$ cat src/rtl/vga_scan_engine_if.sv
// vga_scan_engine_if
//   Groups the scan engine's non-clock signals: scan enable, framebuffer
//   read port, VGA pins and the raw counter taps.
// Ports (signals):
//   iEnable     - scan enable (low = idle, counters cleared)
//   oRdCol      - framebuffer read column (scaled)
//   oRdRow      - framebuffer read row (scaled)
//   iRGB        - framebuffer data returned for the issued address
//   VGA_HSYNC   - horizontal sync pin
//   VGA_VSYNC   - vertical sync pin
//   VGA_RGB     - pixel colour pins (0 while blanked)
//   oFrameStart - one-Clock pulse at the start of each frame
//   oPixelCount - raw horizontal counter
//   oLineCount  - raw vertical counter
// Modports:
//   master - the scan engine itself
//   slave  - the surrounding system (RAM wrapper, pins, enable source)
interface vga_scan_engine_if #(
    parameter int RGB_W = 3
);
    logic             iEnable;
    logic [10:0]      oRdCol;
    logic [9:0]       oRdRow;
    logic [RGB_W-1:0] iRGB;
    logic             VGA_HSYNC;
    logic             VGA_VSYNC;
    logic [RGB_W-1:0] VGA_RGB;
    logic             oFrameStart;
    logic [10:0]      oPixelCount;
    logic [9:0]       oLineCount;

    modport master (
        input  iEnable,
        input  iRGB,
        output oRdCol,
        output oRdRow,
        output VGA_HSYNC,
        output VGA_VSYNC,
        output VGA_RGB,
        output oFrameStart,
        output oPixelCount,
        output oLineCount
    );

    modport slave (
        output iEnable,
        output iRGB,
        input  oRdCol,
        input  oRdRow,
        input  VGA_HSYNC,
        input  VGA_VSYNC,
        input  VGA_RGB,
        input  oFrameStart,
        input  oPixelCount,
        input  oLineCount
    );
endinterface

$ cat src/rtl/vga_scan_engine.sv
// vga_scan_engine
//   Parametrised VGA scan engine. Divides Clock down to a pixel tick, runs
//   programmable horizontal/vertical counters, issues (optionally scaled)
//   framebuffer read addresses and realigns sync/blank to the RAM read
//   latency so that syncs and colour leave on the same Clock edge.
// Ports:
//   Clock - system clock
//   Reset - asynchronous, active-high reset
//   bus   - vga_scan_engine_if.master (enable, read port, VGA pins, counters)
// Timing notes:
//   The read address for counter value (h,v) is registered on the tick that
//   consumes (h,v). iRGB must hold the matching data at the tick edge RD_LAT
//   ticks after that, which is when the delayed blank/sync flags reach the
//   end of the RD_LAT-stage delay line and the output registers load.
module vga_scan_engine #(
    parameter int CLK_DIV    = 2,
    parameter int H_VISIBLE  = 640,
    parameter int H_FP       = 16,
    parameter int H_SYNC     = 96,
    parameter int H_BP       = 48,
    parameter int V_VISIBLE  = 480,
    parameter int V_FP       = 10,
    parameter int V_SYNC     = 2,
    parameter int V_BP       = 33,
    parameter int SYNC_POL   = 0,
    parameter int RGB_W      = 3,
    parameter int SCALE_LOG2 = 0,
    parameter int RD_LAT     = 1
) (
    input  logic              Clock,
    input  logic              Reset,
    vga_scan_engine_if.master bus
);

    localparam int H_TOTAL = H_VISIBLE + H_FP + H_SYNC + H_BP;
    localparam int V_TOTAL = V_VISIBLE + V_FP + V_SYNC + V_BP;

    // A one-bit divider is kept even for CLK_DIV=1; it simply stays at 0.
    localparam int DIV_W = (CLK_DIV > 1) ? $clog2(CLK_DIV) : 1;
    localparam logic [DIV_W-1:0] DIV_LAST = DIV_W'(CLK_DIV - 1);

    localparam logic [10:0] H_LAST      = 11'(H_TOTAL - 1);
    localparam logic [10:0] H_VIS_END   = 11'(H_VISIBLE);
    localparam logic [10:0] H_SYNC_BEG  = 11'(H_VISIBLE + H_FP);
    localparam logic [10:0] H_SYNC_END  = 11'(H_VISIBLE + H_FP + H_SYNC);

    localparam logic [9:0]  V_LAST      = 10'(V_TOTAL - 1);
    localparam logic [9:0]  V_VIS_END   = 10'(V_VISIBLE);
    localparam logic [9:0]  V_SYNC_BEG  = 10'(V_VISIBLE + V_FP);
    localparam logic [9:0]  V_SYNC_END  = 10'(V_VISIBLE + V_FP + V_SYNC);

    localparam logic SYNC_ON  = (SYNC_POL != 0);
    localparam logic SYNC_OFF = !SYNC_ON;

    logic [DIV_W-1:0]  div_cnt;
    logic              tick;
    logic [10:0]       h_cnt;
    logic [9:0]        v_cnt;

    logic              active;
    logic              hs_raw;
    logic              vs_raw;

    logic [10:0]       rd_col;
    logic [9:0]        rd_row;
    logic [RD_LAT-1:0] dly_active;
    logic [RD_LAT-1:0] dly_hs;
    logic [RD_LAT-1:0] dly_vs;
    logic [RGB_W-1:0]  rgb_q;
    logic              hsync_q;
    logic              vsync_q;
    logic              frame_start_q;

    assign tick   = (div_cnt == DIV_LAST);
    assign active = (h_cnt < H_VIS_END) && (v_cnt < V_VIS_END);
    assign hs_raw = (h_cnt >= H_SYNC_BEG) && (h_cnt < H_SYNC_END);
    assign vs_raw = (v_cnt >= V_SYNC_BEG) && (v_cnt < V_SYNC_END);

    // Pixel-tick divider
    always_ff @(posedge Clock or posedge Reset) begin
        if (Reset) begin
            div_cnt <= '0;
        end else if (!bus.iEnable) begin
            div_cnt <= '0;
        end else if (tick) begin
            div_cnt <= '0;
        end else begin
            div_cnt <= div_cnt + DIV_W'(1);
        end
    end

    // Horizontal / vertical counters
    always_ff @(posedge Clock or posedge Reset) begin
        if (Reset) begin
            h_cnt <= '0;
            v_cnt <= '0;
        end else if (!bus.iEnable) begin
            h_cnt <= '0;
            v_cnt <= '0;
        end else if (tick) begin
            if (h_cnt == H_LAST) begin
                h_cnt <= '0;
                v_cnt <= (v_cnt == V_LAST) ? 10'd0 : v_cnt + 10'd1;
            end else begin
                h_cnt <= h_cnt + 11'd1;
            end
        end
    end

    // Read address, latency-matching delay line and output registers
    always_ff @(posedge Clock or posedge Reset) begin
        if (Reset) begin
            rd_col        <= '0;
            rd_row        <= '0;
            dly_active    <= '0;
            dly_hs        <= '0;
            dly_vs        <= '0;
            rgb_q         <= '0;
            hsync_q       <= SYNC_OFF;
            vsync_q       <= SYNC_OFF;
            frame_start_q <= 1'b0;
        end else if (!bus.iEnable) begin
            rd_col        <= '0;
            rd_row        <= '0;
            dly_active    <= '0;
            dly_hs        <= '0;
            dly_vs        <= '0;
            rgb_q         <= '0;
            hsync_q       <= SYNC_OFF;
            vsync_q       <= SYNC_OFF;
            frame_start_q <= 1'b0;
        end else begin
            // Evaluated every Clock so the pulse is exactly one Clock wide.
            frame_start_q <= tick && (h_cnt == 11'd0) && (v_cnt == 10'd0);
            if (tick) begin
                // Address holds its last visible value through blanking.
                if (active) begin
                    rd_col <= h_cnt >> SCALE_LOG2;
                    rd_row <= v_cnt >> SCALE_LOG2;
                end
                // Shift left; bit 0 is the newest sample, MSB the oldest.
                dly_active <= (dly_active << 1) | RD_LAT'(active);
                dly_hs     <= (dly_hs << 1) | RD_LAT'(hs_raw);
                dly_vs     <= (dly_vs << 1) | RD_LAT'(vs_raw);
                rgb_q      <= dly_active[RD_LAT-1] ? bus.iRGB : '0;
                hsync_q    <= dly_hs[RD_LAT-1] ? SYNC_ON : SYNC_OFF;
                vsync_q    <= dly_vs[RD_LAT-1] ? SYNC_ON : SYNC_OFF;
            end
        end
    end

    assign bus.oRdCol      = rd_col;
    assign bus.oRdRow      = rd_row;
    assign bus.VGA_RGB     = rgb_q;
    assign bus.VGA_HSYNC   = hsync_q;
    assign bus.VGA_VSYNC   = vsync_q;
    assign bus.oFrameStart = frame_start_q;
    assign bus.oPixelCount = h_cnt;
    assign bus.oLineCount  = v_cnt;

endmodule

$ cat src/flat_wrapper.sv
// flat-port wrapper written by rule: the top's interface ports become plain ports
module vga_scan_engine_flat 
#(
    parameter int CLK_DIV    = 2,
    parameter int H_VISIBLE  = 640,
    parameter int H_FP       = 16,
    parameter int H_SYNC     = 96,
    parameter int H_BP       = 48,
    parameter int V_VISIBLE  = 480,
    parameter int V_FP       = 10,
    parameter int V_SYNC     = 2,
    parameter int V_BP       = 33,
    parameter int SYNC_POL   = 0,
    parameter int RGB_W      = 3,
    parameter int SCALE_LOG2 = 0,
    parameter int RD_LAT     = 1
)
  (Clock, Reset, bus_iEnable, bus_iRGB, bus_oRdCol, bus_oRdRow, bus_VGA_HSYNC, bus_VGA_VSYNC, bus_VGA_RGB, bus_oFrameStart, bus_oPixelCount, bus_oLineCount);
  vga_scan_engine_if #(.RGB_W(RGB_W)) bus_i ();
  input  logic Clock;
  input  logic Reset;
  input wire logic [$bits(bus_i.iEnable)-1:0] bus_iEnable;
  input wire logic [$bits(bus_i.iRGB)-1:0] bus_iRGB;
  output wire logic [$bits(bus_i.oRdCol)-1:0] bus_oRdCol;
  output wire logic [$bits(bus_i.oRdRow)-1:0] bus_oRdRow;
  output wire logic [$bits(bus_i.VGA_HSYNC)-1:0] bus_VGA_HSYNC;
  output wire logic [$bits(bus_i.VGA_VSYNC)-1:0] bus_VGA_VSYNC;
  output wire logic [$bits(bus_i.VGA_RGB)-1:0] bus_VGA_RGB;
  output wire logic [$bits(bus_i.oFrameStart)-1:0] bus_oFrameStart;
  output wire logic [$bits(bus_i.oPixelCount)-1:0] bus_oPixelCount;
  output wire logic [$bits(bus_i.oLineCount)-1:0] bus_oLineCount;
  assign bus_i.iEnable = bus_iEnable;
  assign bus_i.iRGB = bus_iRGB;
  assign bus_oRdCol = bus_i.oRdCol;
  assign bus_oRdRow = bus_i.oRdRow;
  assign bus_VGA_HSYNC = bus_i.VGA_HSYNC;
  assign bus_VGA_VSYNC = bus_i.VGA_VSYNC;
  assign bus_VGA_RGB = bus_i.VGA_RGB;
  assign bus_oFrameStart = bus_i.oFrameStart;
  assign bus_oPixelCount = bus_i.oPixelCount;
  assign bus_oLineCount = bus_i.oLineCount;
  vga_scan_engine #(.CLK_DIV(CLK_DIV), .H_VISIBLE(H_VISIBLE), .H_FP(H_FP), .H_SYNC(H_SYNC), .H_BP(H_BP), .V_VISIBLE(V_VISIBLE), .V_FP(V_FP), .V_SYNC(V_SYNC), .V_BP(V_BP), .SYNC_POL(SYNC_POL), .RGB_W(RGB_W), .SCALE_LOG2(SCALE_LOG2), .RD_LAT(RD_LAT)) u_core (.Clock(Clock), .Reset(Reset), .bus(bus_i));
endmodule
$ cat config.mk
export PLATFORM = ihp-sg13g2
export DESIGN_NAME = vga_scan_engine_flat
export DESIGN_NICKNAME = d
export VERILOG_FILES = /design/src/rtl/vga_scan_engine_if.sv /design/src/rtl/vga_scan_engine.sv /design/src/flat_wrapper.sv
export SDC_FILE = /design/constraint.sdc
export NUM_CORES = 1
export LEC_CHECK = 0
export ABC_AREA = 0
export BUFFER_PORTS_ARGS = -buffer_cell sg13g2_buf_2
export CAP_MARGIN = 5
export CORE_MARGIN = 22
export CORE_UTILIZATION = 60
export DETAILED_ROUTE_END_ITERATION = 7
export GPL_TIMING_DRIVEN = 0
export PLACE_DENSITY_LB_ADDON = 0.2
export SYNTH_ARGS = -nofsm -noshare
export SYNTH_HDL_FRONTEND = slang
export SYNTH_SLANG_ARGS = --single-unit
$ cat constraint.sdc
create_clock -name Clock -period 1.95 [get_ports Clock]
set_input_delay 0.0975 -clock Clock [delete_from_list [all_inputs] [get_ports Clock]]
set_output_delay 0.0975 -clock Clock [all_outputs]
set_load 0.03 [all_outputs]
=== Word level (Yosys, flattened, before mapping) ===
Index checks and enable logic that the tools add are counted.

* Flip-flop bits (word level): 52
* ROM bits: 0
* Bits in writable memories: 0
* Memories kept: 0
* Output and inout bits: 48
* Latch bits: 0

* Reductions and logical operators: 9
* Shifts and indexed selects: 0
* Multipliers: 0
* Order comparisons: 6
* Equality and inequality tests: 5
* Divide/modulo/power cells: 0
* Muxes and demuxes: 31
* Bitwise gates (word level): 0
* $add $sub $neg: 3

{| class="wikitable"
|+ Operators by type and width
! operator !! count
|-
| 10-bit two-way mux || 7
|-
| 11-bit two-way mux || 6
|-
| 11-bit by 10-bit < comparator with 1-bit output, second input constant || 2
|-
| 10-bit by 9-bit < comparator with 1-bit output, second input constant || 2
|-
| 1-bit two-way mux || 15
|-
| 11-bit by 1-bit adder with 11-bit output, second input constant || 1
|-
| 11-bit by 10-bit equality test with 1-bit output, second input constant || 1
|-
| 11-bit by 10-bit greater-or-equal comparator with 1-bit output, second input constant || 1
|-
| 11-bit zero test || 1
|-
| 10-bit by 1-bit adder with 10-bit output, second input constant || 1
|-
| 10-bit equality test, second input constant || 1
|-
| 10-bit by 9-bit greater-or-equal comparator with 1-bit output, second input constant || 1
|-
| 10-bit zero test || 1
|-
| 3-bit two-way mux || 3
|-
| 2-bit by 1-bit inequality test with 1-bit output, second input constant || 3
|-
| 1-bit logical AND || 5
|-
| 2-bit AND reduction || 2
|-
| 1-bit adder, second input constant || 1
|}

=== Logic depth before layout (Yosys ltp) ===
Gate-level depths: netlist (run 1).

* Depth after elaboration: 5
* Mapped depth: 6
* Gate-level depth less buffers: 4

=== Worst setup path after synthesis (run 1) ===
Ideal clock, no wire load.

* Path type: register -> register
* Start point: register u_core.h_cnt[8], in the netlist u_core.bus.oPixelCount[8]
* End point: register u_core.v_cnt[6], in the netlist u_core.bus.oLineCount[6]
* Required time: 1.828 ns
* Cell stages (with the launch flop): 7
* Slack: 0.701 ns
* Arrival: 1.127 ns
* Cell sequence: dfrbpq_1 -> buf_8 -> nand3b_1 -> or4_2 -> buf_8 -> nor4_2 -> mux2_1

* Cells in the longest elaborated chain, start to end: 3

{| class="wikitable"
|+ RTL lines
! what !! line !! text
|-
| from (decl) || vga_scan_engine.sv:57 || <nowiki>logic [10:0] h_cnt;</nowiki>
|-
| from (signal assigned) || vga_scan_engine.sv:105 || <nowiki>h_cnt <= h_cnt + 11'd1;</nowiki>
|-
| 11-bit by 10-bit equality test with 1-bit output || vga_scan_engine.sv:101 || <nowiki>if (h_cnt == H_LAST) begin</nowiki>
|-
| 2-bit by 1-bit inequality test with 1-bit output (no source line) || n/a ||
|-
| 2-bit AND reduction (no source line) || n/a ||
|-
| to (signal assigned) || vga_scan_engine.sv:103 || <nowiki>v_cnt <= (v_cnt == V_LAST) ? 10'd0 : v_cnt + 10'd1;</nowiki>
|-
| to (decl) || vga_scan_engine.sv:58 || <nowiki>logic [9:0] v_cnt;</nowiki>
|}

No other way between the ends.
A chain may end at the register's enable or synchronous reset.

=== Worst setup path in the final report (run 1) ===
* Start point: register u_core.h_cnt[7], in the netlist u_core.bus.oPixelCount[7]
* End point: register u_core.v_cnt[6], in the netlist u_core.bus.oLineCount[6]

The elaborated chain is that of the path after synthesis.

==> results.toml, run 1 <==
[worst_setup_path]
rr_endpoint = "u_core.bus.oLineCount[6]$_DFFE_PP0P_"
crit_arrival_ps = 1660
crit_path_frequent_cell = "buf_1"
cpPeakStageDelay_ps = 270
start_kind = "flip-flop"
endpoint = "u_core.bus.oLineCount[6]$_DFFE_PP0P_"
critPathKind = "flip-flop to flip-flop"
regToRegSetupSlack_ps = 420
cp_max_fo = 8
crit_chain = "buf_1, nand3b_1, or4_2, buf_8, buf_1, nor4_2, mux2_1"
rr_startpoint = "u_core.bus.oPixelCount[7]$_DFFE_PP0P_"
required_ps = 2080
r2r_cells = 7
worst_setup_path_end_kind = "flip-flop"
cp-startpoint = "u_core.bus.oPixelCount[7]$_DFFE_PP0P_"
critPathSlowestCell = "or4_2"

[sta]
clock_skew_ps = 5.36
setup_viol = 0
max_slew_margin_pct = 85.4
rsz0062_at_grt = "no"
slew_viol_final = 0
clock.fmax_mhz = 653
fin_crit_sh_pct = 78.6
setup_tns_ps = 0
tightest_slew_ps = 366
finalHoldViolCount = 0
fanout_violations = 0
post-route-min-period_ps = 1530

[routing]
ant_nets = 0
first_iter_violations = 189
finalWirelength_mm = 9.65
drt-vias-per-instance = 6.12
num_vias = 2278
remaining_drc_errors = 0
wl_per_cell_um = 25.9
dr.pass1.iters = 4

[floorplan]
fp.dieArea_um2 = 17600
rows = 23
initial_core_util_pct = 61.3
die_w_um = 133
io_pins = 54
die_y_um = 133
core_um2 = 7680
tap_cells = 0

[cts]
cts_tree = "done"
clock_tree.root_cell = "buf_4"
cts_buffers = 9
clk_path_buf_depth = 2
clock_latency_ps = 240
cts.sinks = 52
htreeDepth = 3
cts_resized = 0
post-cts-setup-buffer-count = 0
path_clk_slew_ps = 50
hold_buffers = 0

[pwr]
cellPowerDensity_nw_per_um2 = 357
peakVddDrop_v = 0.00572
p_leak_nw = 163
p_total_w = 0.00197

[placed_design]
placed_cell_area_um2 = 5370
place_hpwl_mm = 7.58
gp_congestion = 0.537
io_buffers = 53

[global_route]
antenna_found_initial = 0
grt_pass1_vias = 2334
grt_usage_pct = 7.81
grt_pass1_wl_mm = 15.4
grt_max_degree = 9
grt_overflow = 0

[synthesis]
yosys_warnings = 1
synth_seq_area_share_pct = 54.1
ys_ff_latch = 52
synthesis.area_um2 = 4710
synth.distinct_cells = 30
synth_nets = 287
syn_inst = 281
syn-mean-instance-area_um2 = 16.8

[cells_and_area]
layout.cells.most_common_list = "buf_2, dfrbpq_1, buf_1"
drive_gt1_share_pct = 20.4
stdcell_area_um2 = 5520
layout.nets = 376
final_common_cell = "buf_2"
antenna_cells = 0
syn2layout_area_growth_pct = 17.3

[outcome]
outcome = "completed"

[flow_run]
cap_violations = 0

[min_path]
hold_class = "primary input to flip-flop"
[worst max-delay path, delay by kind of cell, from the launching register on]
family | cells | cell delay (ps)
simple gates | 3 | 630
buf+inv | 3 | 420
mux | 1 | 200
flops | 1 | 190
[state kept, by name, summed over array words and instances, names as in the netlist]
| signal | count |
|---|---|
| u_core.bus.VGA_HSYNC | 1 |
| u_core.bus.VGA_RGB | 3 |
| u_core.bus.oPixelCount | 11 |
| u_core.bus.oRdCol | 11 |
| u_core.bus.oLineCount | 10 |
| u_core.dly_active | 1 |
| u_core.bus.oFrameStart | 1 |
| u_core.div_cnt | 1 |
| u_core.dly_hs | 1 |
| u_core.bus.VGA_VSYNC | 1 |
| u_core.bus.oRdRow | 10 |
| u_core.dly_vs | 1 |
[area by class of cell]
cell class	count	area, um^2
buffer	18	198
clock inverter	4	21.8
timing repair buffer	78	662
clock buffer	9	131
multi-input combinational	186	1830
inverter	25	136
fill	369	2150
sequential	52	2550
[power by group]
part           internal, W  total, W  switching [W]
Clock             0.000176  0.000403       0.000227
Combinational    0.0000325  0.000106      0.0000733
Sequential         0.00145   0.00147      0.0000106
[cells by family (layout without fill, tap and decap cells)]
logic type / after synthesis / after routing / synth area share [%]
mux: 7 / 7 / 2.70
simple gates: 132 / 132 / 26.0
compound gates: 40 / 40 / 7.93
flops: 52 / 52 / 54.1
buf+inv: 43 / 134 / 7.09
xor+xnor: 7 / 7 / 2.16
[routing by layer]
metal,wire (um),global-route usage [%],part of all wire (%)
Metal2,4950,19.8,51
Metal3,4380,12.3,45
Metal4,324,0,3.4
Metal5,0,0,0
[synthesized netlist by cell type]
library cell | number | area share, %
a21o_1 | 2 | 0.54
a21oi_1 | 9 | 1.7
a22oi_1 | 2 | 0.46
and2_1 | 5 | 0.96
and4_1 | 1 | 0.31
buf_1 | 9 | 1.4
buf_2 | 3 | 0.58
buf_4 | 4 | 1.2
buf_8 | 2 | 1.0
dfrbpq_1 | 52 | 54
inv_1 | 25 | 2.9
mux2_1 | 7 | 2.7
nand2_1 | 13 | 2.0
nand2b_1 | 5 | 0.96
nand3_1 | 33 | 6.4
nand3b_1 | 1 | 0.27
nand4_1 | 9 | 2.1
nor2_1 | 29 | 4.5
nor2b_1 | 4 | 0.77
nor3_1 | 8 | 1.5
nor3_2 | 2 | 0.69
nor4_1 | 11 | 2.5
nor4_2 | 1 | 0.46
o21ai_1 | 27 | 5.2
or2_1 | 3 | 0.58
or2_2 | 1 | 0.23
or3_1 | 2 | 0.54
or4_1 | 3 | 0.92
or4_2 | 1 | 0.35
xnor2_1 | 7 | 2.2
[metrics by stage]
| step | hold slack (ps) | util [%] | setup WS, ps | instances |
|---|---|---|---|---|
| final | 42.3 | 72.0 | 418 | 372 |
| after CTS | 30.5 | 72.0 | 427 | 372 |
| after global placement | 263 | 67.6 | 353 | 334 |
| after floorplan | 212 | - | 701 | 281 |
| after global routing | 31.9 | 72.0 | 336 | 372 |
| after detailed placement | 265 | 70.0 | 466 | 359 |
[worst min path at each step]
stage	start	to	depth (start not counted)
final	bus_iRGB[0]	u_core.bus.VGA_RGB[0]$_DFFE_PP0P_	3
after global routing	bus_iRGB[0]	u_core.bus.VGA_RGB[0]$_DFFE_PP0P_	3
after global placement	u_core.bus.oRdCol[10]$_DFFE_PP0P_	u_core.bus.oRdCol[10]$_DFFE_PP0P_	1
after detailed placement	u_core.bus.oRdRow[9]$_DFFE_PP0P_	u_core.bus.oRdRow[9]$_DFFE_PP0P_	1
after floorplan	bus_iRGB[2]	u_core.bus.VGA_RGB[2]$_DFFE_PP0P_	2
after CTS	bus_iRGB[2]	u_core.bus.VGA_RGB[2]$_DFFE_PP0P_	3
(Power assumes the default switching activity.)
==> inputs of run 2 (changes only) <==
CORE_UTILIZATION = 50   (was 60)
clock period = 1.3 ns   (was 1.95 ns; I/O delays follow)
==> results.toml, run 2 (synthesis gave the netlist of run 1 again) <==
[pwr]
cellPowerDensity_nw_per_um2 = 517
power_frac_seq_pct = 73.9
p_leak_nw = 241
combPwrFrac_pct = 5.6
p_sw_w = 0.000473
p_clk_share_pct = 20.5
switching_share_pct = 15.9
p_int_w = 0.00250
p_total_w = 0.00297
peakVddDrop_v = 0.00374

[routing]
drt-vias-per-instance = 6.01
num_vias = 2321
ant_nets = 0
first_iter_violations = 146
drt-metal2-wl_mm = 5.19
dr.pass1.iters = 4
wl_metal3_mm = 4.59
wl_metal4_um = 402
wl_per_cell_um = 26.4
finalWirelength_mm = 10.2
top_layer = "Metal4"
remaining_drc_errors = 0

[worst_setup_path]
required_ps = 1420
cp_max_fo = 8
crit_path_frequent_cell = "buf_8"
cpPeakStageDelay_ps = 270
crit_chain = "buf_8, nand3b_1, or4_2, buf_8, buf_8, nor3_2, mux2_1"
crit_arrival_ps = 1370
rr_startpoint = "u_core.bus.oPixelCount[7]$_DFFE_PP0P_"
regToRegSetupSlack_ps = 50
critPathSlowestCell = "or4_2"
rr_endpoint = "u_core.bus.oLineCount[4]$_DFFE_PP0P_"
r2r_cells = 7
worst_setup_path_end_kind = "flip-flop"
start_kind = "flip-flop"
critPathKind = "flip-flop to flip-flop"

[placed_design]
gp_congestion = 0.506
place_ws_ps = -197
placed_cell_area_um2 = 5380
place_hpwl_mm = 7.91
io_buffers = 53

[sta]
post-route-min-period_ps = 1250
clock.fmax_mhz = 802
slew_viol_final = 0
setup_ws_ps = 52.8
max_slew_margin_pct = 87.9
finalHoldViolCount = 0
tightest_slew_ps = 303
clock_skew_ps = 4.92
setup_viol = 0
fin_crit_sh_pct = 95.9
fanout_violations = 0

[min_path]
hold_path_depth = 3
hold_class = "primary input to flip-flop"
hp-start = "bus_iRGB[1]"
holdPathEnd = "u_core.bus.VGA_RGB[1]$_DFFE_PP0P_"

[cells_and_area]
final_common_cell = "buf_2"
syn2layout_area_growth_pct = 22.0
layout.nets = 390
stdcell_area_um2 = 5750
antenna_cells = 0
drive_gt1_share_pct = 24.1
layout.cells.most_common_list = "buf_2, dfrbpq_1, buf_1"

[floorplan]
io_pins = 54
die_w_um = 141
tap_cells = 0
fp.dieArea_um2 = 19900
core_um2 = 9160
die_y_um = 141
initial_core_util_pct = 51.4
rows = 25

[cts]
cts_tree = "done"
clock_latency_ps = 230
path_clk_slew_ps = 50
cts.sinks = 52
htreeDepth = 3
clock_tree.root_cell = "buf_4"
clk_path_buf_depth = 2
cts_buffers = 9

[global_route]
grt_max_degree = 9
antenna_found_initial = 0
grt_overflow = 0
grt_usage_pct = 7.07
grt_pass1_wl_mm = 15.6
grt_pass1_vias = 2367

[outcome]
outcome = "completed"

[flow_run]
cap_violations = 0
## run 2: power groups by stage
stage | combinational [W] | clock (W) | sequential, W
detailed placement | 0.000161 | 0 | 0.00223
global route | 0.000183 | 0.000671 | 0.00220
CTS | 0.000164 | 0.000621 | 0.00220
global placement | 0.000143 | 0 | 0.00223
finish | 0.000166 | 0.000610 | 0.00220
floorplan | 0.0000793 | 0 | 0.00224
## run 2: area by class of cell
type / count / area, um^2
Clock buffer: 9 / 131
Timing Repair Buffer: 92 / 842
Sequential cell: 52 / 2560
Fill cell: 491 / 3410
Buffer: 18 / 198
Inverter: 25 / 136
Clock inverter: 4 / 21.8
Multi-Input combinational cell: 186 / 1860
## run 2: repair_timing
action	in CTS	in global routing
setup buffers	1	10
pin swaps	1	4
gates resized for setup	11	13
endpoints found under the hold margin	1	1
hold buffers	1	1
setup endpoints to repair	22	28
## run 2: worst max path at each step
stage | from | endpoint | slack [ps] | cells after the start
2_1_floorplan | u_core.bus.oPixelCount[8]$_DFFE_PP0P_ | u_core.bus.oLineCount[6]$_DFFE_PP0P_ | 50 | 6
3_3_place_gp | Reset | u_core.bus.oRdCol[4]$_DFFE_PP0P_ | -300 | 2
3_5_place_dp | u_core.bus.oPixelCount[4]$_DFFE_PP0P_ | u_core.bus.oLineCount[1]$_DFFE_PP0P_ | -200 | 8
4_1_cts | u_core.bus.oLineCount[6]$_DFFE_PP0P_ | u_core.bus.oRdCol[10]$_DFFE_PP0P_ | 6 | 6
5_1_grt | u_core.bus.oLineCount[5]$_DFFE_PP0P_ | u_core.bus.oRdCol[0]$_DFFE_PP0P_ | -30 | 7
6_report | u_core.bus.oPixelCount[7]$_DFFE_PP0P_ | u_core.bus.oLineCount[4]$_DFFE_PP0P_ | 50 | 7
## run 2: through the flow
stage          TNS (ps)  std cells  hold slack, ps  util, %
2_1_floorplan         0        281             179        -
3_3_place_gp     -15120        334             249     56.7
3_5_place_dp      -1880        360             254     58.7
4_1_cts               0        375            3.37     61.0
5_1_grt           -38.6        386            22.3     62.7
6_report              0        386            30.7     62.7
## run 2: critical path: cells and delay by family, from the launching register on
family	cells	cell delay, ps
buffers and inverters	3	280
multiplexers	1	180
flip-flops	1	200
AND/OR/NAND/NOR	3	480
## run 2: layer usage
layer   global-route usage (%)  vias up
Metal5                       0        -
Metal4                       0        0
Metal2                    18.4     1056
Metal1                       -     1213
Metal3                    10.8       52
==> inputs of run 3 (changes only) <==
CORE_UTILIZATION = 55   (was 50)
clock period = 1.4 ns   (was 1.3 ns; I/O delays follow)
==> results.toml, run 3 (synthesis gave the netlist of run 1 again) <==
[sta]
tightest_slew_ps = 327
fin_crit_sh_pct = 94.5
hold_slack_ps = 24.5
slew_viol_final = 0
rsz0062_at_grt = "no"
fanout_violations = 0
max_slew_margin_pct = 87.0
setup_viol = 0
post-route-min-period_ps = 1320
clock_skew_ps = 10.3
finalHoldViolCount = 0
clock.fmax_mhz = 756

[worst_setup_path]
crit_arrival_ps = 1440
endpoint = "u_core.bus.oLineCount[4]$_DFFE_PP0P_"
cp_max_fo = 8
worst_setup_path_end_kind = "flip-flop"
critPathKind = "flip-flop to flip-flop"
regToRegSetupSlack_ps = 80
cp-startpoint = "u_core.bus.oPixelCount[3]$_DFFE_PP0P_"
required_ps = 1520
start_kind = "flip-flop"
r2r_cells = 8
rr_startpoint = "u_core.bus.oPixelCount[3]$_DFFE_PP0P_"
rr_endpoint = "u_core.bus.oLineCount[4]$_DFFE_PP0P_"

[flow_run]
cap_violations = 0

[cts]
path_clk_slew_ps = 50
cts_buffers = 9
htreeDepth = 3
clock_latency_ps = 230
clock_tree.root_cell = "buf_4"
cts.sinks = 52
clk_path_buf_depth = 2
cts_tree = "done"

[routing]
drt-vias-per-instance = 6.22
dr.pass1.iters = 4
ant_nets = 0
first_iter_violations = 135
remaining_drc_errors = 0
wl_per_cell_um = 26.9
finalWirelength_mm = 10.1
num_vias = 2344

[cells_and_area]
layout.nets = 381
syn2layout_area_growth_pct = 18.7
final_common_cell = "buf_2"
antenna_cells = 0
layout.cells.most_common_list = "buf_2, dfrbpq_1, buf_1"
drive_gt1_share_pct = 22.3

[floorplan]
core_um2 = 8360
tap_cells = 0
fp.dieArea_um2 = 18600
die_w_um = 137
io_pins = 54
rows = 24
die_y_um = 137
initial_core_util_pct = 56.3

[global_route]
grt_max_degree = 9
grt_overflow = 0
grt_pass1_vias = 2328
antenna_found_initial = 0
grt_usage_pct = 7.57
grt_pass1_wl_mm = 15.3

[pwr]
p_leak_nw = 199
cellPowerDensity_nw_per_um2 = 494
peakVddDrop_v = 0.00454
p_total_w = 0.00276

[placed_design]
gp_congestion = 0.507
io_buffers = 53
place_hpwl_mm = 7.80

[outcome]
outcome = "completed"

[min_path]
hold_class = "primary input to flip-flop"
==> run 3: cell type report <==
cell class / count / area [um^2]
multi-input cells: 186 / 1840
flip-flops and latches: 52 / 2550
fillers: 429 / 2770
inverters: 25 / 136
clock inverters: 4 / 21.8
clock buffers: 9 / 131
repair buffers: 83 / 719
plain buffers: 18 / 198
==> run 3: what timing repair did <==
action | CTS | global route
setup endpoints to repair | 5 | 20
cloned | 0 | 0
hold endpoints to repair | 0 | 0
hold buffers | 0 | 0
resized for setup | 3 | 7
pin swaps | 0 | 5
setup buffers | 0 | 5
==> run 3: where the power goes <==
group	total [W]	switching, W	internal, W
Clock	0.000571	0.000325	0.000246
Combinational	0.000149	0.000104	0.0000456
Sequential	0.00204	0.0000159	0.00203
Total	0.00276	0.000444	0.00232
==> run 3: how the worst min path moves through the flow <==
stage / slack, ps / end / start / depth (start not counted)
2_1_floorplan: 180 / u_core.bus.VGA_RGB[2]$_DFFE_PP0P_ / bus_iRGB[2] / 2
3_3_place_gp: 260 / u_core.bus.VGA_RGB[0]$_DFFE_PP0P_ / bus_iRGB[0] / 3
3_5_place_dp: 260 / u_core.bus.VGA_RGB[0]$_DFFE_PP0P_ / bus_iRGB[0] / 3
4_1_cts: 20 / u_core.bus.VGA_RGB[0]$_DFFE_PP0P_ / bus_iRGB[0] / 3
5_1_grt: 20 / u_core.bus.VGA_RGB[2]$_DFFE_PP0P_ / bus_iRGB[2] / 3
6_report: 20 / u_core.bus.VGA_RGB[0]$_DFFE_PP0P_ / bus_iRGB[0] / 3
==> run 3: critical path: stages (launching register included) <==
cell and delay [ps]:
dfrbpq_1 220, nand3_1 90, buf_2 90, buf_2 110, or2_1 160, buf_4 100
buf_2 130, nor3_2 120, mux2_1 190
==> run 3: layer usage <==
layer   global-route usage, %  vias up  routed length [um]
Metal3                   11.6       38                4560
Metal2                   19.6     1100                5460
Metal5                      0        -                   0
Metal1                      -     1206                   -
Metal4                      0        0                 131
==> run 3: metrics by stage <==
stage               setup TNS, ps  util (%)  area, um^2  instances  setup WS [ps]
floorplan                       0         -        4710        281            151
global placement            -8660      62.1        5190        334           -176
detailed placement          -75.5      64.3        5370        359          -49.6
CTS                             0      66.1        5530        372          0.821
global route                    0      66.9        5590        377          0.970
finish                          0      66.9        5590        377           77.1
